===== src/rtl/vga_pixel_feeder_if.sv =====
// Frame-buffer read port: request/acknowledge address phase plus in-order
// response beats. The feeder is the master, the memory is the slave.
interface vga_pixel_feeder_if #(
  parameter int ADDR_W = 19
);
  logic              mem_req;
  logic [ADDR_W-1:0] mem_addr;
  logic              mem_ack;
  logic              mem_valid;
  logic [23:0]       mem_data;

  modport master (
    output mem_req,
    output mem_addr,
    input  mem_ack,
    input  mem_valid,
    input  mem_data
  );

  modport slave (
    input  mem_req,
    input  mem_addr,
    output mem_ack,
    output mem_valid,
    output mem_data
  );
endinterface


===== src/rtl/vga_pixel_feeder.sv =====
// Prefetching raster-order pixel source for the VGA controller.
// Define VGA_PIXEL_FEEDER_TESTPAT_EN to replace memory data with colour bars.
module vga_pixel_feeder #(
  parameter int          H_ACTIVE        = 640,
  parameter int          V_ACTIVE        = 480,
  parameter int          ADDR_W          = 19,
  parameter int          FIFO_DEPTH      = 16,
  parameter logic [23:0] UNDERFLOW_COLOR = 24'h000000
) (
  input  logic               i_clk,
  input  logic               i_rst_n,
  input  logic               i_frame_start,
  input  logic               i_request,
  output logic [23:0]        o_color,
  vga_pixel_feeder_if.master mem,
  output logic               o_underflow,
  output logic [15:0]        o_underflow_cnt
);

  localparam int PTR_W = $clog2(FIFO_DEPTH);
  localparam int CNT_W = PTR_W + 1;
  localparam logic [CNT_W-1:0]  CNT_ZERO  = {CNT_W{1'b0}};
  localparam logic [CNT_W-1:0]  CNT_ONE   = CNT_W'(1);
  localparam logic [CNT_W-1:0]  DEPTH_C   = CNT_W'(FIFO_DEPTH);
  localparam logic [PTR_W-1:0]  PTR_ZERO  = {PTR_W{1'b0}};
  localparam logic [PTR_W-1:0]  PTR_ONE   = PTR_W'(1);
  localparam logic [ADDR_W-1:0] ADDR_ZERO = {ADDR_W{1'b0}};
  localparam logic [ADDR_W-1:0] ADDR_ONE  = ADDR_W'(1);
  localparam logic [ADDR_W-1:0] LAST_ADDR = ADDR_W'(H_ACTIVE * V_ACTIVE - 1);

  typedef enum logic [1:0] {
    IDLE  = 2'd0,
    RUN   = 2'd1,
    FLUSH = 2'd2
  } state_t;

  state_t            state_r;
  logic [23:0]       fifo_mem_r [FIFO_DEPTH];
  logic [PTR_W-1:0]  rd_ptr_r;
  logic [PTR_W-1:0]  wr_ptr_r;
  logic [CNT_W-1:0]  count_r;
  logic [CNT_W-1:0]  outst_r;
  logic [ADDR_W-1:0] addr_r;
  logic              req_r;
  logic [23:0]       color_r;
  logic              underflow_r;
  logic [15:0]       ucnt_r;

  logic              ack_fire_s;
  logic              rsp_s;
  logic              push_s;
  logic [23:0]       push_data_s;
  logic              serve_s;
  logic              pop_s;
  logic              starve_s;
  logic              run_next_s;
  logic              credit_s;
  logic              req_next_s;
  logic [CNT_W-1:0]  count_next_s;
  logic [CNT_W-1:0]  outst_next_s;

`ifdef VGA_PIXEL_FEEDER_TESTPAT_EN
  localparam int X_W   = (H_ACTIVE > 1) ? $clog2(H_ACTIVE) : 1;
  localparam int BAR_W = H_ACTIVE / 8;
  localparam logic [X_W-1:0] X_LAST = X_W'(H_ACTIVE - 1);

  logic [X_W-1:0] x_r;

  // Bar index bits map directly onto inverted channel enables (white..black)
  function automatic logic [23:0] bar_color(input logic [X_W-1:0] x);
    logic [2:0] bar;
    bar = 3'(int'(x) / BAR_W);
    return {{8{~bar[1]}}, {8{~bar[2]}}, {8{~bar[0]}}};
  endfunction

  // Generator source: one entry per cycle whenever the FIFO has room
  always_comb begin
    ack_fire_s  = 1'b0;
    rsp_s       = 1'b0;
    push_s      = (state_r == RUN) & ~i_frame_start & (count_r < DEPTH_C);
    push_data_s = bar_color(x_r);
  end

  // Horizontal position of the next generated pixel
  always_ff @(posedge i_clk or negedge i_rst_n) begin
    if (!i_rst_n) begin
      x_r <= {X_W{1'b0}};
    end else if (i_frame_start) begin
      x_r <= {X_W{1'b0}};
    end else if (push_s) begin
      x_r <= (x_r == X_LAST) ? {X_W{1'b0}} : x_r + X_W'(1);
    end
  end
`else
  // Memory source: responses with no matching request are ignored
  always_comb begin
    ack_fire_s  = req_r & mem.mem_ack;
    rsp_s       = mem.mem_valid & (outst_r != CNT_ZERO);
    push_s      = (state_r == RUN) & rsp_s & ~i_frame_start;
    push_data_s = mem.mem_data;
  end
`endif

  // Serve decision, occupancy/credit bookkeeping and next fetch request
  always_comb begin
    serve_s  = (state_r == RUN) & i_request & ~i_frame_start;
    pop_s    = serve_s & (count_r != CNT_ZERO);
    starve_s = serve_s & (count_r == CNT_ZERO);

    if (i_frame_start) begin
      count_next_s = CNT_ZERO;
    end else if (push_s && !pop_s) begin
      count_next_s = count_r + CNT_ONE;
    end else if (pop_s && !push_s) begin
      count_next_s = count_r - CNT_ONE;
    end else begin
      count_next_s = count_r;
    end

    if (ack_fire_s && !rsp_s) begin
      outst_next_s = outst_r + CNT_ONE;
    end else if (rsp_s && !ack_fire_s) begin
      outst_next_s = outst_r - CNT_ONE;
    end else begin
      outst_next_s = outst_r;
    end

    // A frame start always drops the request for one cycle
    run_next_s = ~i_frame_start &
                 ((state_r == RUN) | ((state_r == FLUSH) & (outst_r == CNT_ZERO)));
    credit_s   = ({1'b0, count_next_s} + {1'b0, outst_next_s}) < {1'b0, DEPTH_C};
`ifdef VGA_PIXEL_FEEDER_TESTPAT_EN
    req_next_s = 1'b0;
`else
    req_next_s = run_next_s & credit_s;
`endif
  end

  // FIFO storage
  always_ff @(posedge i_clk) begin
    if (push_s) begin
      fifo_mem_r[wr_ptr_r] <= push_data_s;
    end
  end

  // State machine, FIFO pointers, fetch port and serve outputs
  always_ff @(posedge i_clk or negedge i_rst_n) begin
    if (!i_rst_n) begin
      state_r     <= IDLE;
      rd_ptr_r    <= PTR_ZERO;
      wr_ptr_r    <= PTR_ZERO;
      count_r     <= CNT_ZERO;
      outst_r     <= CNT_ZERO;
      addr_r      <= ADDR_ZERO;
      req_r       <= 1'b0;
      color_r     <= 24'h000000;
      underflow_r <= 1'b0;
      ucnt_r      <= 16'h0000;
    end else begin
      count_r     <= count_next_s;
      outst_r     <= outst_next_s;
      req_r       <= req_next_s;
      underflow_r <= starve_s;
      if (starve_s && (ucnt_r != 16'hFFFF)) begin
        ucnt_r <= ucnt_r + 16'd1;
      end
      if (i_request) begin
        color_r <= pop_s ? fifo_mem_r[rd_ptr_r] : UNDERFLOW_COLOR;
      end
      if (i_frame_start) begin
        rd_ptr_r <= PTR_ZERO;
        wr_ptr_r <= PTR_ZERO;
        addr_r   <= ADDR_ZERO;
      end else begin
        if (push_s) begin
          wr_ptr_r <= wr_ptr_r + PTR_ONE;
        end
        if (pop_s) begin
          rd_ptr_r <= rd_ptr_r + PTR_ONE;
        end
        if (ack_fire_s) begin
          addr_r <= (addr_r == LAST_ADDR) ? ADDR_ZERO : addr_r + ADDR_ONE;
        end
      end
      // An ack coinciding with the frame start is still owed a response
      case (state_r)
        IDLE: begin
          if (i_frame_start) begin
            state_r <= RUN;
          end
        end
        RUN, FLUSH: begin
          if (i_frame_start) begin
            state_r <= ((outst_r != CNT_ZERO) || ack_fire_s) ? FLUSH : RUN;
          end else if ((state_r == FLUSH) && (outst_r == CNT_ZERO)) begin
            state_r <= RUN;
          end
        end
        default: state_r <= IDLE;
      endcase
    end
  end

  assign mem.mem_req     = req_r;
  assign mem.mem_addr    = addr_r;
  assign o_color         = color_r;
  assign o_underflow     = underflow_r;
  assign o_underflow_cnt = ucnt_r;

endmodule


===== src/flat_wrapper.sv =====
// flat-port wrapper written by rule: the top's interface ports become plain ports
module vga_pixel_feeder_flat 
#(
  parameter int          H_ACTIVE        = 640,
  parameter int          V_ACTIVE        = 480,
  parameter int          ADDR_W          = 19,
  parameter int          FIFO_DEPTH      = 16,
  parameter logic [23:0] UNDERFLOW_COLOR = 24'h000000
)
  (i_clk, i_rst_n, i_frame_start, i_request, o_color, o_underflow, o_underflow_cnt, mem_mem_req, mem_mem_addr, mem_mem_ack, mem_mem_valid, mem_mem_data);
  vga_pixel_feeder_if #(.ADDR_W(ADDR_W)) mem_i ();
  input  logic i_clk;
  input  logic i_rst_n;
  input  logic i_frame_start;
  input  logic i_request;
  output logic [23:0] o_color;
  output logic o_underflow;
  output logic [15:0] o_underflow_cnt;
  output wire logic [$bits(mem_i.mem_req)-1:0] mem_mem_req;
  output wire logic [$bits(mem_i.mem_addr)-1:0] mem_mem_addr;
  input wire logic [$bits(mem_i.mem_ack)-1:0] mem_mem_ack;
  input wire logic [$bits(mem_i.mem_valid)-1:0] mem_mem_valid;
  input wire logic [$bits(mem_i.mem_data)-1:0] mem_mem_data;
  assign mem_mem_req = mem_i.mem_req;
  assign mem_mem_addr = mem_i.mem_addr;
  assign mem_i.mem_ack = mem_mem_ack;
  assign mem_i.mem_valid = mem_mem_valid;
  assign mem_i.mem_data = mem_mem_data;
  vga_pixel_feeder #(.H_ACTIVE(H_ACTIVE), .V_ACTIVE(V_ACTIVE), .ADDR_W(ADDR_W), .FIFO_DEPTH(FIFO_DEPTH), .UNDERFLOW_COLOR(UNDERFLOW_COLOR)) u_core (.i_clk(i_clk), .i_rst_n(i_rst_n), .i_frame_start(i_frame_start), .i_request(i_request), .o_color(o_color), .mem(mem_i), .o_underflow(o_underflow), .o_underflow_cnt(o_underflow_cnt));
endmodule

===== config.mk =====
export PLATFORM = asap7
export DESIGN_NAME = vga_pixel_feeder_flat
export DESIGN_NICKNAME = d
export VERILOG_FILES = /design/src/rtl/vga_pixel_feeder_if.sv /design/src/rtl/vga_pixel_feeder.sv /design/src/flat_wrapper.sv
export SDC_FILE = /design/constraint.sdc
export NUM_CORES = 1
export LEC_CHECK = 0
export BUFFER_PORTS_ARGS = -buffer_cell BUFx2_ASAP7_75t_R
export CAP_MARGIN = 30
export CORE_MARGIN = 1
export CORE_UTILIZATION = 55
export CORNER = BC
export DETAILED_ROUTE_END_ITERATION = 10
export PLACE_DENSITY = 0.77
export SKIP_LAST_GASP = 1
export SLEW_MARGIN = 20
export SYNTH_ARGS = -nofsm -noshare
export SYNTH_HDL_FRONTEND = slang
export SYNTH_SLANG_ARGS = --single-unit

===== constraint.sdc =====
# times in ps, capacitances in fF
create_clock -name i_clk -period 265 [get_ports i_clk]
set_input_delay 26.5 -clock i_clk [delete_from_list [all_inputs] [get_ports i_clk]]
set_output_delay 26.5 -clock i_clk [all_outputs]
set_load 5 [all_outputs]

===== asap7_excerpts/config.mk =====
# From asap7/config.mk (excerpt)
# A value set with ?= is a default, which the design's own settings replace.
export DONT_USE_CELLS          = *x1p*_ASAP7* *xp*_ASAP7*
export DONT_USE_CELLS          += SDF* ICG*
export IO_PLACER_H             ?= M4
export IO_PLACER_V             ?= M5
export MIN_ROUTING_LAYER       ?= M2
export MIN_CLK_ROUTING_LAYER   ?= M4
export MAX_ROUTING_LAYER       ?= M7

===== asap7_excerpts/tech.lef =====
# From asap7/lef/asap7_tech_1x_201209.lef (excerpt)
LAYER M2
  TYPE ROUTING ;
  DIRECTION HORIZONTAL ;
  WIDTH 0.018 ;
  PITCH 0.045 0.036 ;
END M2
LAYER M3
  TYPE ROUTING ;
  DIRECTION VERTICAL ;
  PITCH 0.036 ;
  WIDTH 0.018 ;
END M3
LAYER M4
  TYPE ROUTING ;
  DIRECTION HORIZONTAL ;
  PITCH 0.048 ;
  WIDTH 0.024 ;
END M4
LAYER M5
  TYPE ROUTING ;
  DIRECTION VERTICAL ;
  PITCH 0.048 ;
  WIDTH 0.024 ;
END M5
LAYER M6
  TYPE ROUTING ;
  DIRECTION HORIZONTAL ;
  PITCH 0.064 ;
  WIDTH 0.032 ;
END M6
LAYER M7
  TYPE ROUTING ;
  DIRECTION VERTICAL ;
  PITCH 0.064 ;
  WIDTH 0.032 ;
  TYPE ROUTING ;
  DIRECTION VERTICAL ;
END M7
# From asap7/lef/asap7sc7p5t_28_R_1x_220121a.lef (excerpt)
SITE asap7sc7p5t
  CLASS CORE ;
  SIZE 0.054 BY 0.270 ;
END asap7sc7p5t

===== asap7_excerpts/setRC.tcl =====
# From asap7/setRC.tcl (excerpt)
# Resistance in kohm and capacitance in fF, per um of wire. Final timing uses extracted values instead.
set_layer_rc -layer M2 -resistance 4.62311E-02 -capacitance 1.84542E-01
set_layer_rc -layer M3 -resistance 3.63251E-02 -capacitance 1.53955E-01
set_layer_rc -layer M4 -resistance 2.03083E-02 -capacitance 1.89434E-01
set_layer_rc -layer M5 -resistance 1.93005E-02 -capacitance 1.71593E-01
set_layer_rc -layer M6 -resistance 1.18619E-02 -capacitance 1.76146E-01
set_layer_rc -layer M7 -resistance 1.25311E-02 -capacitance 1.47030E-01
set_wire_rc -signal -resistance 3.23151E-02 -capacitance 1.73323E-01
set_wire_rc -clock -resistance 5.13971E-02 -capacitance 1.44549E-01

===== asap7_excerpts/cells.lib =====
/* Parts of the Liberty data used for synthesis and timing (excerpt, values as in the source). It
   holds, for a selection of cell families, the type with the most total area after synthesis of run
   1. Some cells of the worst setup path after layout of run 1 are included. Delay tables are given
   for some arcs of that path, cut to the rows and columns near its slews and loads. Of an arc's
   conditions, only those that set its delay on the path are kept. Units and nominal conditions, the
   same in each file, are given once. Everything else is left out. */
/* asap7/lib/NLDM/asap7sc7p5t_AO_RVT_FF_nldm_211120.lib.gz */
library (asap7sc7p5t_AO_RVT_FF_nldm_211120) {
  delay_model : table_lookup;
  capacitive_load_unit (1,ff);
  leakage_power_unit : "1pW";
  time_unit : "1ps";
  voltage_unit : "1V";
  input_threshold_pct_fall : 50;
  input_threshold_pct_rise : 50;
  nom_temperature : 0;
  nom_voltage : 0.77;
  output_threshold_pct_fall : 50;
  output_threshold_pct_rise : 50;
  slew_lower_threshold_pct_fall : 10;
  slew_lower_threshold_pct_rise : 10;
  slew_upper_threshold_pct_fall : 90;
  slew_upper_threshold_pct_rise : 90;
  operating_conditions (PVT_0P77V_0C) {
    process : 1;
    temperature : 0;
    voltage : 0.77;
  }
  lu_table_template (delay_template_7x7_x1) {
    variable_1 : input_net_transition;
    variable_2 : total_output_net_capacitance;
  }
  cell (AO21x1_ASAP7_75t_R) {
    area : 0.08748;
    leakage_power () {
      value : 82.0151;
    }
    pin (Y) {
      direction : output;
      function : "(A1 * A2) + (B)";
      timing () {
        related_pin : "B";
        timing_sense : positive_unate;
        timing_type : combinational;
        when : "(!A1 * A2)";
        cell_rise (delay_template_7x7_x1) {
          index_1 ("10, 20, 40");
          index_2 ("0.72, 1.44");
          values ( \
            "11.8318, 13.9384", \
            "13.9533, 16.1035", \
            "16.7949, 18.9545" \
          );
        }
      }
    }
    pin (A1) {
      direction : input;
      capacitance : 0.620008;
    }
    pin (A2) {
      direction : input;
      capacitance : 0.634173;
    }
    pin (B) {
      direction : input;
      capacitance : 0.634463;
    }
  }
}
/* asap7/lib/NLDM/asap7sc7p5t_INVBUF_RVT_FF_nldm_220122.lib.gz */
library (asap7sc7p5t_INVBUF_RVT_FF_nldm_211120) {
  lu_table_template (delay_template_7x7_x1) {
    variable_1 : input_net_transition;
    variable_2 : total_output_net_capacitance;
  }
  cell (BUFx6f_ASAP7_75t_R) {
    area : 0.1458;
    pin (Y) {
      direction : output;
      function : "A";
      timing () {
        related_pin : "A";
        timing_sense : positive_unate;
        timing_type : combinational;
        cell_fall (delay_template_7x7_x1) {
          index_1 ("10, 20");
          index_2 ("11.52, 23.04, 46.08");
          values ( \
            "17.745, 22.5971, 31.841", \
            "20.795, 25.6444, 34.9128" \
          );
        }
      }
    }
    pin (A) {
      direction : input;
      capacitance : 1.33316;
    }
  }
}
/* asap7/lib/NLDM/asap7sc7p5t_OA_RVT_FF_nldm_211120.lib.gz */
library (asap7sc7p5t_OA_RVT_FF_nldm_211120) {
  lu_table_template (delay_template_7x7_x1) {
    variable_1 : input_net_transition;
    variable_2 : total_output_net_capacitance;
  }
  cell (OA211x2_ASAP7_75t_R) {
    area : 0.11664;
    pin (Y) {
      direction : output;
      function : "(A1 * B * C) + (A2 * B * C)";
      timing () {
        related_pin : "B";
        timing_sense : positive_unate;
        timing_type : combinational;
        when : "(A1 * !A2 * C)";
        cell_rise (delay_template_7x7_x1) {
          index_1 ("20, 40");
          index_2 ("1.44, 2.88");
          values ( \
            "23.1398, 26.0131", \
            "26.4805, 29.3783" \
          );
        }
      }
    }
    pin (A1) {
      direction : input;
      capacitance : 0.541166;
    }
    pin (A2) {
      direction : input;
      capacitance : 0.570419;
    }
    pin (B) {
      direction : input;
      capacitance : 0.437017;
    }
    pin (C) {
      direction : input;
      capacitance : 0.447261;
    }
  }
}
/* asap7/lib/NLDM/asap7sc7p5t_SIMPLE_RVT_FF_nldm_211120.lib.gz */
library (asap7sc7p5t_SIMPLE_RVT_FF_nldm_250407) {
  lu_table_template (delay_template_7x7) {
    variable_1 : input_net_transition;
    variable_2 : total_output_net_capacitance;
  }
  cell (AND3x1_ASAP7_75t_R) {
    area : 0.08748;
    pin (Y) {
      direction : output;
      function : "(A * B * C)";
      timing () {
        related_pin : "B";
        timing_sense : positive_unate;
        timing_type : combinational;
        cell_rise (delay_template_7x7) {
          index_1 ("5, 10");
          index_2 ("0.72, 1.44");
          values ( \
            "16.7725, 19.377", \
            "17.7186, 20.3156" \
          );
        }
      }
    }
    pin (A) {
      direction : input;
      capacitance : 0.653322;
    }
    pin (B) {
      direction : input;
      capacitance : 0.612447;
    }
    pin (C) {
      direction : input;
      capacitance : 0.645417;
    }
  }
  cell (NAND2x1_ASAP7_75t_R) {
    area : 0.08748;
    cell_leakage_power : 73.0228;
    leakage_power () {
      value : 73.0228;
    }
    pin (Y) {
      direction : output;
      function : "(!A) + (!B)";
      timing () {
        related_pin : "A";
        timing_sense : negative_unate;
        timing_type : combinational;
        cell_rise (delay_template_7x7) {
          index_1 ("40, 80, 160");
          index_2 ("0.72, 1.44, 2.88");
          values ( \
            "16.4925, 19.5726, 24.8797", \
            "22.6271, 26.6672, 33.6571", \
            "31.9254, 37.2873, 46.4897" \
          );
        }
      }
    }
    pin (A) {
      direction : input;
      capacitance : 1.07898;
    }
    pin (B) {
      direction : input;
      capacitance : 1.08055;
    }
  }
  cell (NOR2x1_ASAP7_75t_R) {
    area : 0.08748;
    cell_leakage_power : 45.8729;
    leakage_power () {
      value : 45.8729;
    }
    pin (Y) {
      direction : output;
      function : "(!A * !B)";
    }
    pin (A) {
      direction : input;
      capacitance : 1.08944;
    }
    pin (B) {
      direction : input;
      capacitance : 1.10419;
    }
  }
  cell (OR3x1_ASAP7_75t_R) {
    area : 0.08748;
    pin (Y) {
      direction : output;
      function : "(A) + (B) + (C)";
      timing () {
        related_pin : "C";
        timing_sense : positive_unate;
        timing_type : combinational;
        cell_rise (delay_template_7x7) {
          index_1 ("10, 20, 40");
          index_2 ("0.72, 1.44");
          values ( \
            "12.4113, 14.5187", \
            "14.7393, 16.8763", \
            "17.8005, 19.9272" \
          );
        }
      }
    }
    pin (A) {
      direction : input;
      capacitance : 0.653695;
    }
    pin (B) {
      direction : input;
      capacitance : 0.613187;
    }
    pin (C) {
      direction : input;
      capacitance : 0.646268;
    }
  }
}
/* asap7/lib/NLDM/asap7sc7p5t_SEQ_RVT_FF_nldm_220123.lib */
library (asap7sc7p5t_SEQ_RVT_FF_nldm_220123) {
  lu_table_template (delay_template_7x7) {
    variable_1 : input_net_transition;
    variable_2 : total_output_net_capacitance;
  }
  cell (DFFASRHQNx1_ASAP7_75t_R) {
    area : 0.37908;
    pin (QN) {
      direction : output;
      function : "IQN";
      timing () {
        related_pin : "CLK";
        timing_sense : non_unate;
        timing_type : rising_edge;
        cell_fall (delay_template_7x7) {
          index_1 ("10, 20");
          index_2 ("1.44, 2.88");
          values ( \
            "41.9779, 48.2945", \
            "44.7739, 51.0991" \
          );
        }
      }
    }
    pin (CLK) {
      direction : input;
      capacitance : 0.503152;
    }
    pin (D) {
      direction : input;
      capacitance : 0.623429;
    }
    pin (RESETN) {
      direction : input;
      capacitance : 0.802909;
    }
    pin (SETN) {
      direction : input;
      capacitance : 1.16446;
    }
    ff (IQN,IQNN) {
      clear : "!SETN";
      clocked_on : "CLK";
      next_state : "!D";
      preset : "!RESETN";
    }
  }
  cell (DFFHQNx1_ASAP7_75t_R) {
    area : 0.2916;
    leakage_power () {
      value : 150.698;
    }
    pin (QN) {
      direction : output;
      function : "IQN";
    }
    pin (CLK) {
      direction : input;
      capacitance : 0.52201;
    }
    pin (D) {
      direction : input;
      capacitance : 0.62135;
    }
    ff (IQN,IQNN) {
      clocked_on : "CLK";
      next_state : "!D";
    }
  }
}

**Cells and area after synthesis of run 1, for the excerpt's cell types**

Cells by type:

| library cell | number | total area (µm²) |
|---|---|---|
| DFFHQNx1 | 384 | 111.974 |
| DFFASRHQNx1 | 81 | 30.705 |
| AO21x1 | 325 | 28.431 |
| NAND2x1 | 304 | 26.594 |
| NOR2x1 | 301 | 26.331 |
| OA211x2 | 197 | 22.978 |
| OR3x1 | 115 | 10.060 |
| AND3x1 | 68 | 5.949 |
| BUFx6f | 1 | 0.146 |
| other types (28) | 751 | 56.454 |
| total | 2527 | 319.623 |

**Cell delays on the worst setup path of the routed design of run 1**

With extracted wires. A load is pins plus wire; the timer also models wire resistance, so a delay can differ from the table's value at that load.

- Kind: register -> register
- Clock arrival at the launching flip-flop: 74.5 ps

Arcs:

| library cell | pins | transitions | wire delay to the input (ps) | input transition (ps) | load capacitance (fF) | arc delay (ps) | arrival at the output (ps) |
|---|---|---|---|---|---|---|---|
| DFFASRHQNx1 | CLK to QN | rise to fall | 0.0 | 17.3 | 1.56 | 44.5 | 119.0 |
| BUFx6f | A to Y | fall to fall | 0.2 | 19.9 | 16.22 | 20.8 | 139.9 |
| BUFx24 | A to Y | fall to fall | 4.7 | 23.9 | 72.18 | 26.0 | 170.7 |
| NAND2x1 | A to Y | fall to rise | 43.2 | 136.9 | 0.47 | 27.5 | 241.4 |
| OA211x2 | B to Y | rise to rise | 0.0 | 27.3 | 0.70 | 22.9 | 264.3 |
| OR3x1 | C to Y | rise to rise | 0.1 | 11.1 | 0.68 | 12.5 | 276.9 |
| AND3x1 | B to Y | rise to rise | 0.0 | 9.0 | 1.04 | 18.6 | 295.6 |
| OA21x2 | A2 to Y | rise to rise | 0.1 | 12.0 | 2.04 | 18.0 | 313.7 |
| AO21x1 | B to Y | rise to rise | 0.5 | 12.2 | 0.78 | 12.5 | 326.7 |

- Arrival time: 326.8 ps
- Data required time: 320.0 ps
- Setup slack: -6.7 ps

==> metrics.txt, run 1 <==
run status=complete, but fails checks; failing checks=setup timing; largest net degree at the start of global routing=92; Post-Syn Area=between 300 and 400 um2; Post-Layout Cell Count=2,889; Skew-Pair Late Insertion Delay=roughly 77 ps; Avg Synthesized Cell Area=0.126 um2; number of global-route vias before repair=about 20,000; htree depth=1; Total Wirelength=6490 um; most frequent cells in the layout=DFFHQNx1 (384), AO21x1 (325), NAND2x1 (304); chip height=around 26 um; Seq cells post-synth=465; Final Max Slew Viols=0; row count=88; fin util=0.609; WL M2=2510 um; critical path's slowest cell=DFFASRHQNx1; reg2reg start=u_core.rd_ptr_r[0]; FMAX=3.68 GHz; Power, Total=6.68 mW; Syn. warnings=1; Hold EP=u_core.fifo_mem_r[3][1]; Worst-path clk slew=roughly 17 ps; share of cells above drive strength 1=0.263; Max Root-Sink Buffers=3; initial core utilization=0.560; Routed Antenna Nets=0; kind of end point of the critical path=flip-flop; maximum vdd drop=7.37 mV; placer's final routability congestion estimate=0.577; worst hold-check path type=primary input to flip-flop; GRT overflow=0; number of max-cap violations=0; via count=21,800; cts bufs inserted=24; Root Buffer=BUFx8; post-synthesis cell type count=37; Worst setup SP type=flip-flop; FF-to-FF End=u_core.o_color[8]; TritonCTS clock tree=done; die area=slightly below 700 um2; reg2reg path depth=8; Placed Instances=2,764; setup ws final=-6.75 ps; HPWL Detailed=between 4000 and 5000 um; 1st-iter DRT viols=570; WL per Instance=2.25 um; period utilisation layout=1.03; Final Critical Period=272 ps; critical-path maximum fanout=78; Worst Hold Slack=~2.5 ps; Hold Crit Depth=4; CTS sink count=around 470; area growth from synthesis to layout=8.73%; Die W=26.1 um; Crit path max-delay family=simple AND/OR/NAND/NOR gates; most common cell after layout, fill and taps aside=DFFHQNx1; Seq/Total Area, Yosys=0.446; Final Skew=9.10 ps; Antenna Cells=0; worst endpoint required time=between 300 and 400 ps; CP cell instances=BUFx6f, BUFx24, NAND2x1, OA211x2, OR3x1, AND3x1, OA21x2, AO21x1; drt pass-1 iters=4; Hold Startpoint=mem_mem_data[1]; Crit path largest cell delay=44 ps; WL M4=769 um; # setup viols final=5; Routed M3 length=3110 um; IO Port Bufs=90; CP arrival=327 ps; PD cells=19,200 nW/um2; DRC viols=0; first-pass GRT wire length=10,100 um; crit path launch=u_core.rd_ptr_r[0]; synthesized instance count=approximately 2,500; Slew @ Worst Pin=~140 ps; GRT Resource Usage Total=0.113; Final #Nets=2,725; IO Pins=91; core region area=571 um2; critical setup path kind=flip-flop to flip-flop; Slew HR=0.564; Leak=233 nW; worst path buffer plus inverter count=2; final hold viol count=0; post-DR vias/cell=7.56; r2r setup slk=-7 ps
## cells in the mapped netlist
cell / count / area share
AND3x1: 68 / 0.019
OA21x2: 131 / 0.042
AOI211x1: 1 / 0.00055
INVx1: 285 / 0.039
AO22x1: 1 / 0.00041
OAI22x1: 1 / 0.00046
NAND3x1: 2 / 0.0010
AOI22x1: 1 / 0.00046
OA211x2: 197 / 0.072
AND2x2: 29 / 0.0079
OR2x2: 14 / 0.0038
BUFx3: 3 / 0.00082
OR4x2: 1 / 0.00036
XNOR2x2: 26 / 0.013
AO211x2: 2 / 0.0015
AND4x1: 9 / 0.0029
OA22x2: 1 / 0.00046
OR3x1: 115 / 0.031
AOI21x1: 2 / 0.00073
TIEHIx1: 1 / 0.00014
AND5x1: 4 / 0.0015
MAJx2: 1 / 0.00041
AO21x1: 325 / 0.089
BUFx2: 195 / 0.044
NOR2x1: 301 / 0.082
OAI21x1: 12 / 0.0044
DFFASRHQNx1: 81 / 0.096
AO221x1: 1 / 0.00046
OR5x1: 11 / 0.0040
AO32x1: 1 / 0.00036
BUFx6f: 1 / 0.00046
NOR3x1: 2 / 0.0010
BUFx4f: 2 / 0.00073
NOR2x2: 1 / 0.00046
DFFHQNx1: 384 / 0.35
NAND2x1: 304 / 0.083
OR4x1: 11 / 0.0035
## cells by family (layout without fill, tap and decap cells)
logic type | Yosys count | after routing | share of synthesized area
AND/OR/NAND/NOR | 872 | 872 | 0.242
AO/OA/AOI/OAI | 676 | 676 | 0.212
buffers and inverters | 486 | 592 | 0.0855
flip-flops | 465 | 465 | 0.446
XOR/XNOR | 26 | 26 | 0.0130
adder cells (fa/ha/maj) | 1 | 1 | 0.000411
other | 1 | 81 | 0.000137
## metrics by stage
step / setup WS [ps] / area, um2 / TNS (ps)
after global routing: -0.0103 / 348 / -0.0103
after global placement: 5.89 / 331 / 0
final: -6.75 / 348 / -26.1
after detailed placement: 1.48 / 331 / 0
after CTS: 0.00108 / 347 / 0
after floorplan: -2.20 / 323 / -2.20
## worst max path at each step
| stage | to | slack [ps] | cells after the start |
|---|---|---|---|
| floorplan | u_core.mem.mem_req | -2 | 9 |
| global placement | u_core.fifo_mem_r[4][21] | 6 | 7 |
| detailed placement | u_core.fifo_mem_r[4][19] | 1 | 7 |
| CTS | u_core.fifo_mem_r[4][20] | 0.001 | 7 |
| global route | u_core.mem.mem_addr[18] | -0.01 | 7 |
| finish | u_core.o_color[8] | -7 | 8 |
## metal layers
layer  share of wire  global-route usage  vias up
M5             0.015              0.0138        0
M6                 0                   0        0
M3              0.48               0.232     1317
M4              0.12              0.0214      114
M2              0.39               0.283    11900
M1                 -                   -     8524
M7                 0                   0        -
## what timing repair did
action	CTS	global route
endpoints found under the setup margin	0	71
hold buffers	77	0
endpoints found under the hold margin	426	0
gates resized for setup	0	4
setup buffers	0	4
## where the power goes
part | internal, mW | switching, mW | leakage (nW)
Sequential | 3.01 | 0.241 | 58.1
Combinational | 0.811 | 0.647 | 165
Clock | 1.03 | 0.940 | 9.95
Total | 4.86 | 1.83 | 233
## area by class of cell
type                            instances  area (um2)
Tie cell                               81        3.54
Sequential cell                       465         143
Multi-Input combinational cell       1575         150
Clock buffer                           35        9.54
Timing Repair Buffer                  263        23.7
Clock inverter                          9       0.714
Fill cell                            2811         223
Inverter                              285        12.5
Tap cell                              176        5.13
## tightest hold or removal path, delay by kind of cell
kind / cells / cell delay (ps)
buffers and inverters: 3 / 42
AO/OA/AOI/OAI: 1 / 18
## flip-flops by register name (all words and copies together), names as in the netlist
signal                  count
u_core.rd_ptr_r             4
u_core.count_r              5
u_core.wr_ptr_r             4
u_core.outst_r              5
u_core.fifo_mem_r         384
u_core.state_r              2
u_core.o_underflow          1
u_core.o_underflow_cnt     16
u_core.mem.mem_req          1
u_core.mem.mem_addr        19
u_core.o_color             24
(Power assumes the default switching activity.)
==> run 2, diff against run 1 <==
--- a/config.mk
+++ b/config.mk
@@ -8,10 +8,9 @@
 export BUFFER_PORTS_ARGS = -buffer_cell BUFx2_ASAP7_75t_R
 export CAP_MARGIN = 30
 export CORE_MARGIN = 1
-export CORE_UTILIZATION = 55
+export CORE_UTILIZATION = 40
 export CORNER = BC
 export DETAILED_ROUTE_END_ITERATION = 10
-export PLACE_DENSITY = 0.77
 export SKIP_LAST_GASP = 1
 export SLEW_MARGIN = 20
 export SYNTH_ARGS = -nofsm -noshare
==> constraint.sdc (replaced) <==
# times in ps, capacitances in fF
create_clock -name i_clk -period 265 [get_ports i_clk]
set_input_delay 53 -clock i_clk [delete_from_list [all_inputs] [get_ports i_clk]]
set_output_delay 53 -clock i_clk [all_outputs]
set_load 5 [all_outputs]
==> metrics.txt, run 2 (synthesis results as in run 1) <==
Final Skew=8.28 ps (-0.816 ps); 1st-iter DRT viols=397 (-30%); first-pass GRT wire length=10,500 um (+3.6%); Reg with most FFs=u_core.fifo_mem_r; period utilisation layout=1.06 (+0.0387); Final Critical Period=282 ps (+10.2 ps); Final TNS setup=-47.9 ps (-21.7 ps); WL M4=498 um (-35%); kind of end point of the critical path=flip-flop; setup ws final=-17.0 ps (-10.2 ps); cts bufs inserted=26 (+8.3%); GRT Resource Usage Total=0.0879 (-0.0253); most frequent cells in the layout=DFFHQNx1 (384), AO21x1 (325), NOR2x1 (301); Worst setup SP type=flip-flop; Final #Nets=2,680 (-1.7%); final hold viol count=0 (unchanged); HPWL Detailed=4410 um (+7.6%); placer's final routability congestion estimate=0.550 (-4.7%); TritonCTS clock tree=done; Leak=236 nW (+0.98%); worst endpoint required time=323 ps (+3 ps); CTS sink count=465 (unchanged); Slew HR=0.454 (-0.109); maximum vdd drop=10.0 mV (+36%); core region area=792 um2 (+39%); number of max-cap violations=0 (unchanged); number of global-route vias before repair=19,100 (-2.6%); Placed Instances=2,875 (+4.0%); Final Max Slew Viols=0 (unchanged); drt pass-1 iters=4 (unchanged); Hold EP=u_core.fifo_mem_r[2][17]; # setup viols final=4 (-1); IO Port Bufs=90 (unchanged); Skew-Pair Late Insertion Delay=77 ps (about the same); failing checks=setup timing; htree depth=1 (unchanged); post-DR vias/cell=7.29 (-3.5%); DRC viols=0 (unchanged); Hold Startpoint=mem_mem_data[17]; Routed M3 length=3340 um (+7.3%); WL M2=2940 um (+17%); run status=complete, but fails checks; Max Root-Sink Buffers=3 (unchanged); Worst Hold Slack=5.32 ps (+2.85 ps); worst hold-check path type=primary input to flip-flop; PD cells=19,700 nW/um2 (+2.6%); max FFs per register=384 (unchanged); reg2reg start=u_core.rd_ptr_r[0]; share of cells above drive strength 1=0.255 (-0.00812); FMAX=3.55 GHz (-3.6%); Worst-path clk slew=15 ps (-2 ps); Routed Antenna Nets=0 (unchanged); area growth from synthesis to layout=9.24%; Root Buffer=BUFx8; critical-path maximum fanout=80 (+2.6%); most common cell after layout, fill and taps aside=DFFHQNx1; Antenna Cells=0 (unchanged); reg2reg path depth=8 (unchanged); RSZ-0062 raised after global routing=no; FF-to-FF End=u_core.o_color[11]; largest net degree at the start of global routing=81 (-12%); Die W=30.3 um (+16%); GRT overflow=0 (unchanged); via count=21,400 (-2.1%); row count=104 (+18%); r2r setup slk=-17 ps (-10 ps); critical setup path kind=flip-flop to flip-flop; chip height=30.3 um (+16%); Slew @ Worst Pin=175 ps (+35.0 ps); die area=916 um2 (+34%); IO Pins=91 (unchanged); Hold Crit Depth=2 (-2); CP arrival=340 ps (+14 ps); WL per Instance=2.35 um (+4.8%); Total Wirelength=6900 um (+6.3%); initial core utilization=0.404 (-0.156); Post-Layout Cell Count=2,931 (+1.5%)
[run 2: cell types whose count changed in the layout (fill, tap and decap cells not counted), moves of 4 or more]
cell	previous run	this run
BUFx2	169	98
BUFx6f	21	47
BUFx3	68	73
AND4x1	9	5
AND4x2	0	4
BUFx12	2	6
NAND2x1	304	300
NAND2x2	0	4
OR5x1	11	7
OR5x2	0	4
[run 2: report_power, final]
part | total [mW] | switching (mW) | internal (mW)
Combinational | 1.45 | 0.647 | 0.804
Sequential | 3.25 | 0.241 | 3.01
Clock | 2.18 | 0.978 | 1.20
[run 2: area by class of cell]
cell class                      count  area [um2]
Clock buffer                       40        11.0
Clock inverter                      8       0.889
Fill cell                        3864         442
Inverter                          285        12.5
Multi-Input combinational cell   1575         150
Sequential cell                   465         143
Tap cell                          261        7.61
Tie cell                           81        3.54
Timing Repair Buffer              216        20.6
[run 2: worst max-delay path by stage]
stage | end | startpoint
floorplan | u_core.mem.mem_req | i_frame_start
global placement | u_core.fifo_mem_r[14][17] | i_frame_start
detailed placement | u_core.fifo_mem_r[14][19] | i_frame_start
CTS | u_core.fifo_mem_r[14][19] | u_core.outst_r[4]
global route | u_core.fifo_mem_r[14][21] | u_core.outst_r[4]
finish | u_core.o_color[11] | u_core.rd_ptr_r[0]
[run 2: critical path, cell delays in order (launching register included)]
cell         delay, ps
DFFASRHQNx1         44
BUFx6f              18
BUFx24              24
NAND2x1             31
OA211x2             23
OR3x1               14
AND3x1              22
OA21x2              19
AO21x1              12
[run 2: repair_timing]
item / 4_1_cts / 5_1_grt
endpoints found under the hold margin: 8 / 0
endpoints found under the setup margin: 0 / 13
resized for setup: 0 / 6
setup buffers: 0 / 4
hold buffers: 4 / 0
[run 2: metal layers]
metal	GRT usage	vias to the layer above	share of wire
M3	0.180	937	0.48
M4	0.0171	91	0.072
M7	0	-	0
M2	0.218	11900	0.43
M1	-	8436	-
M5	0.0108	0	0.017
M6	0	0	0
[run 2: metrics by stage]
stage | util | area, um2 | worst slack (ps) | total power, mW
after detailed placement | 0.425 | 336 | -4.09 | 4.77
after global placement | 0.425 | 336 | -3.10 | 4.76
final | 0.441 | 349 | -17.0 | 6.89
after floorplan | - | 323 | -1.75 | 4.55
after global routing | 0.441 | 349 | 0.445 | 7.07
after CTS | 0.440 | 349 | 3.65 | 6.91
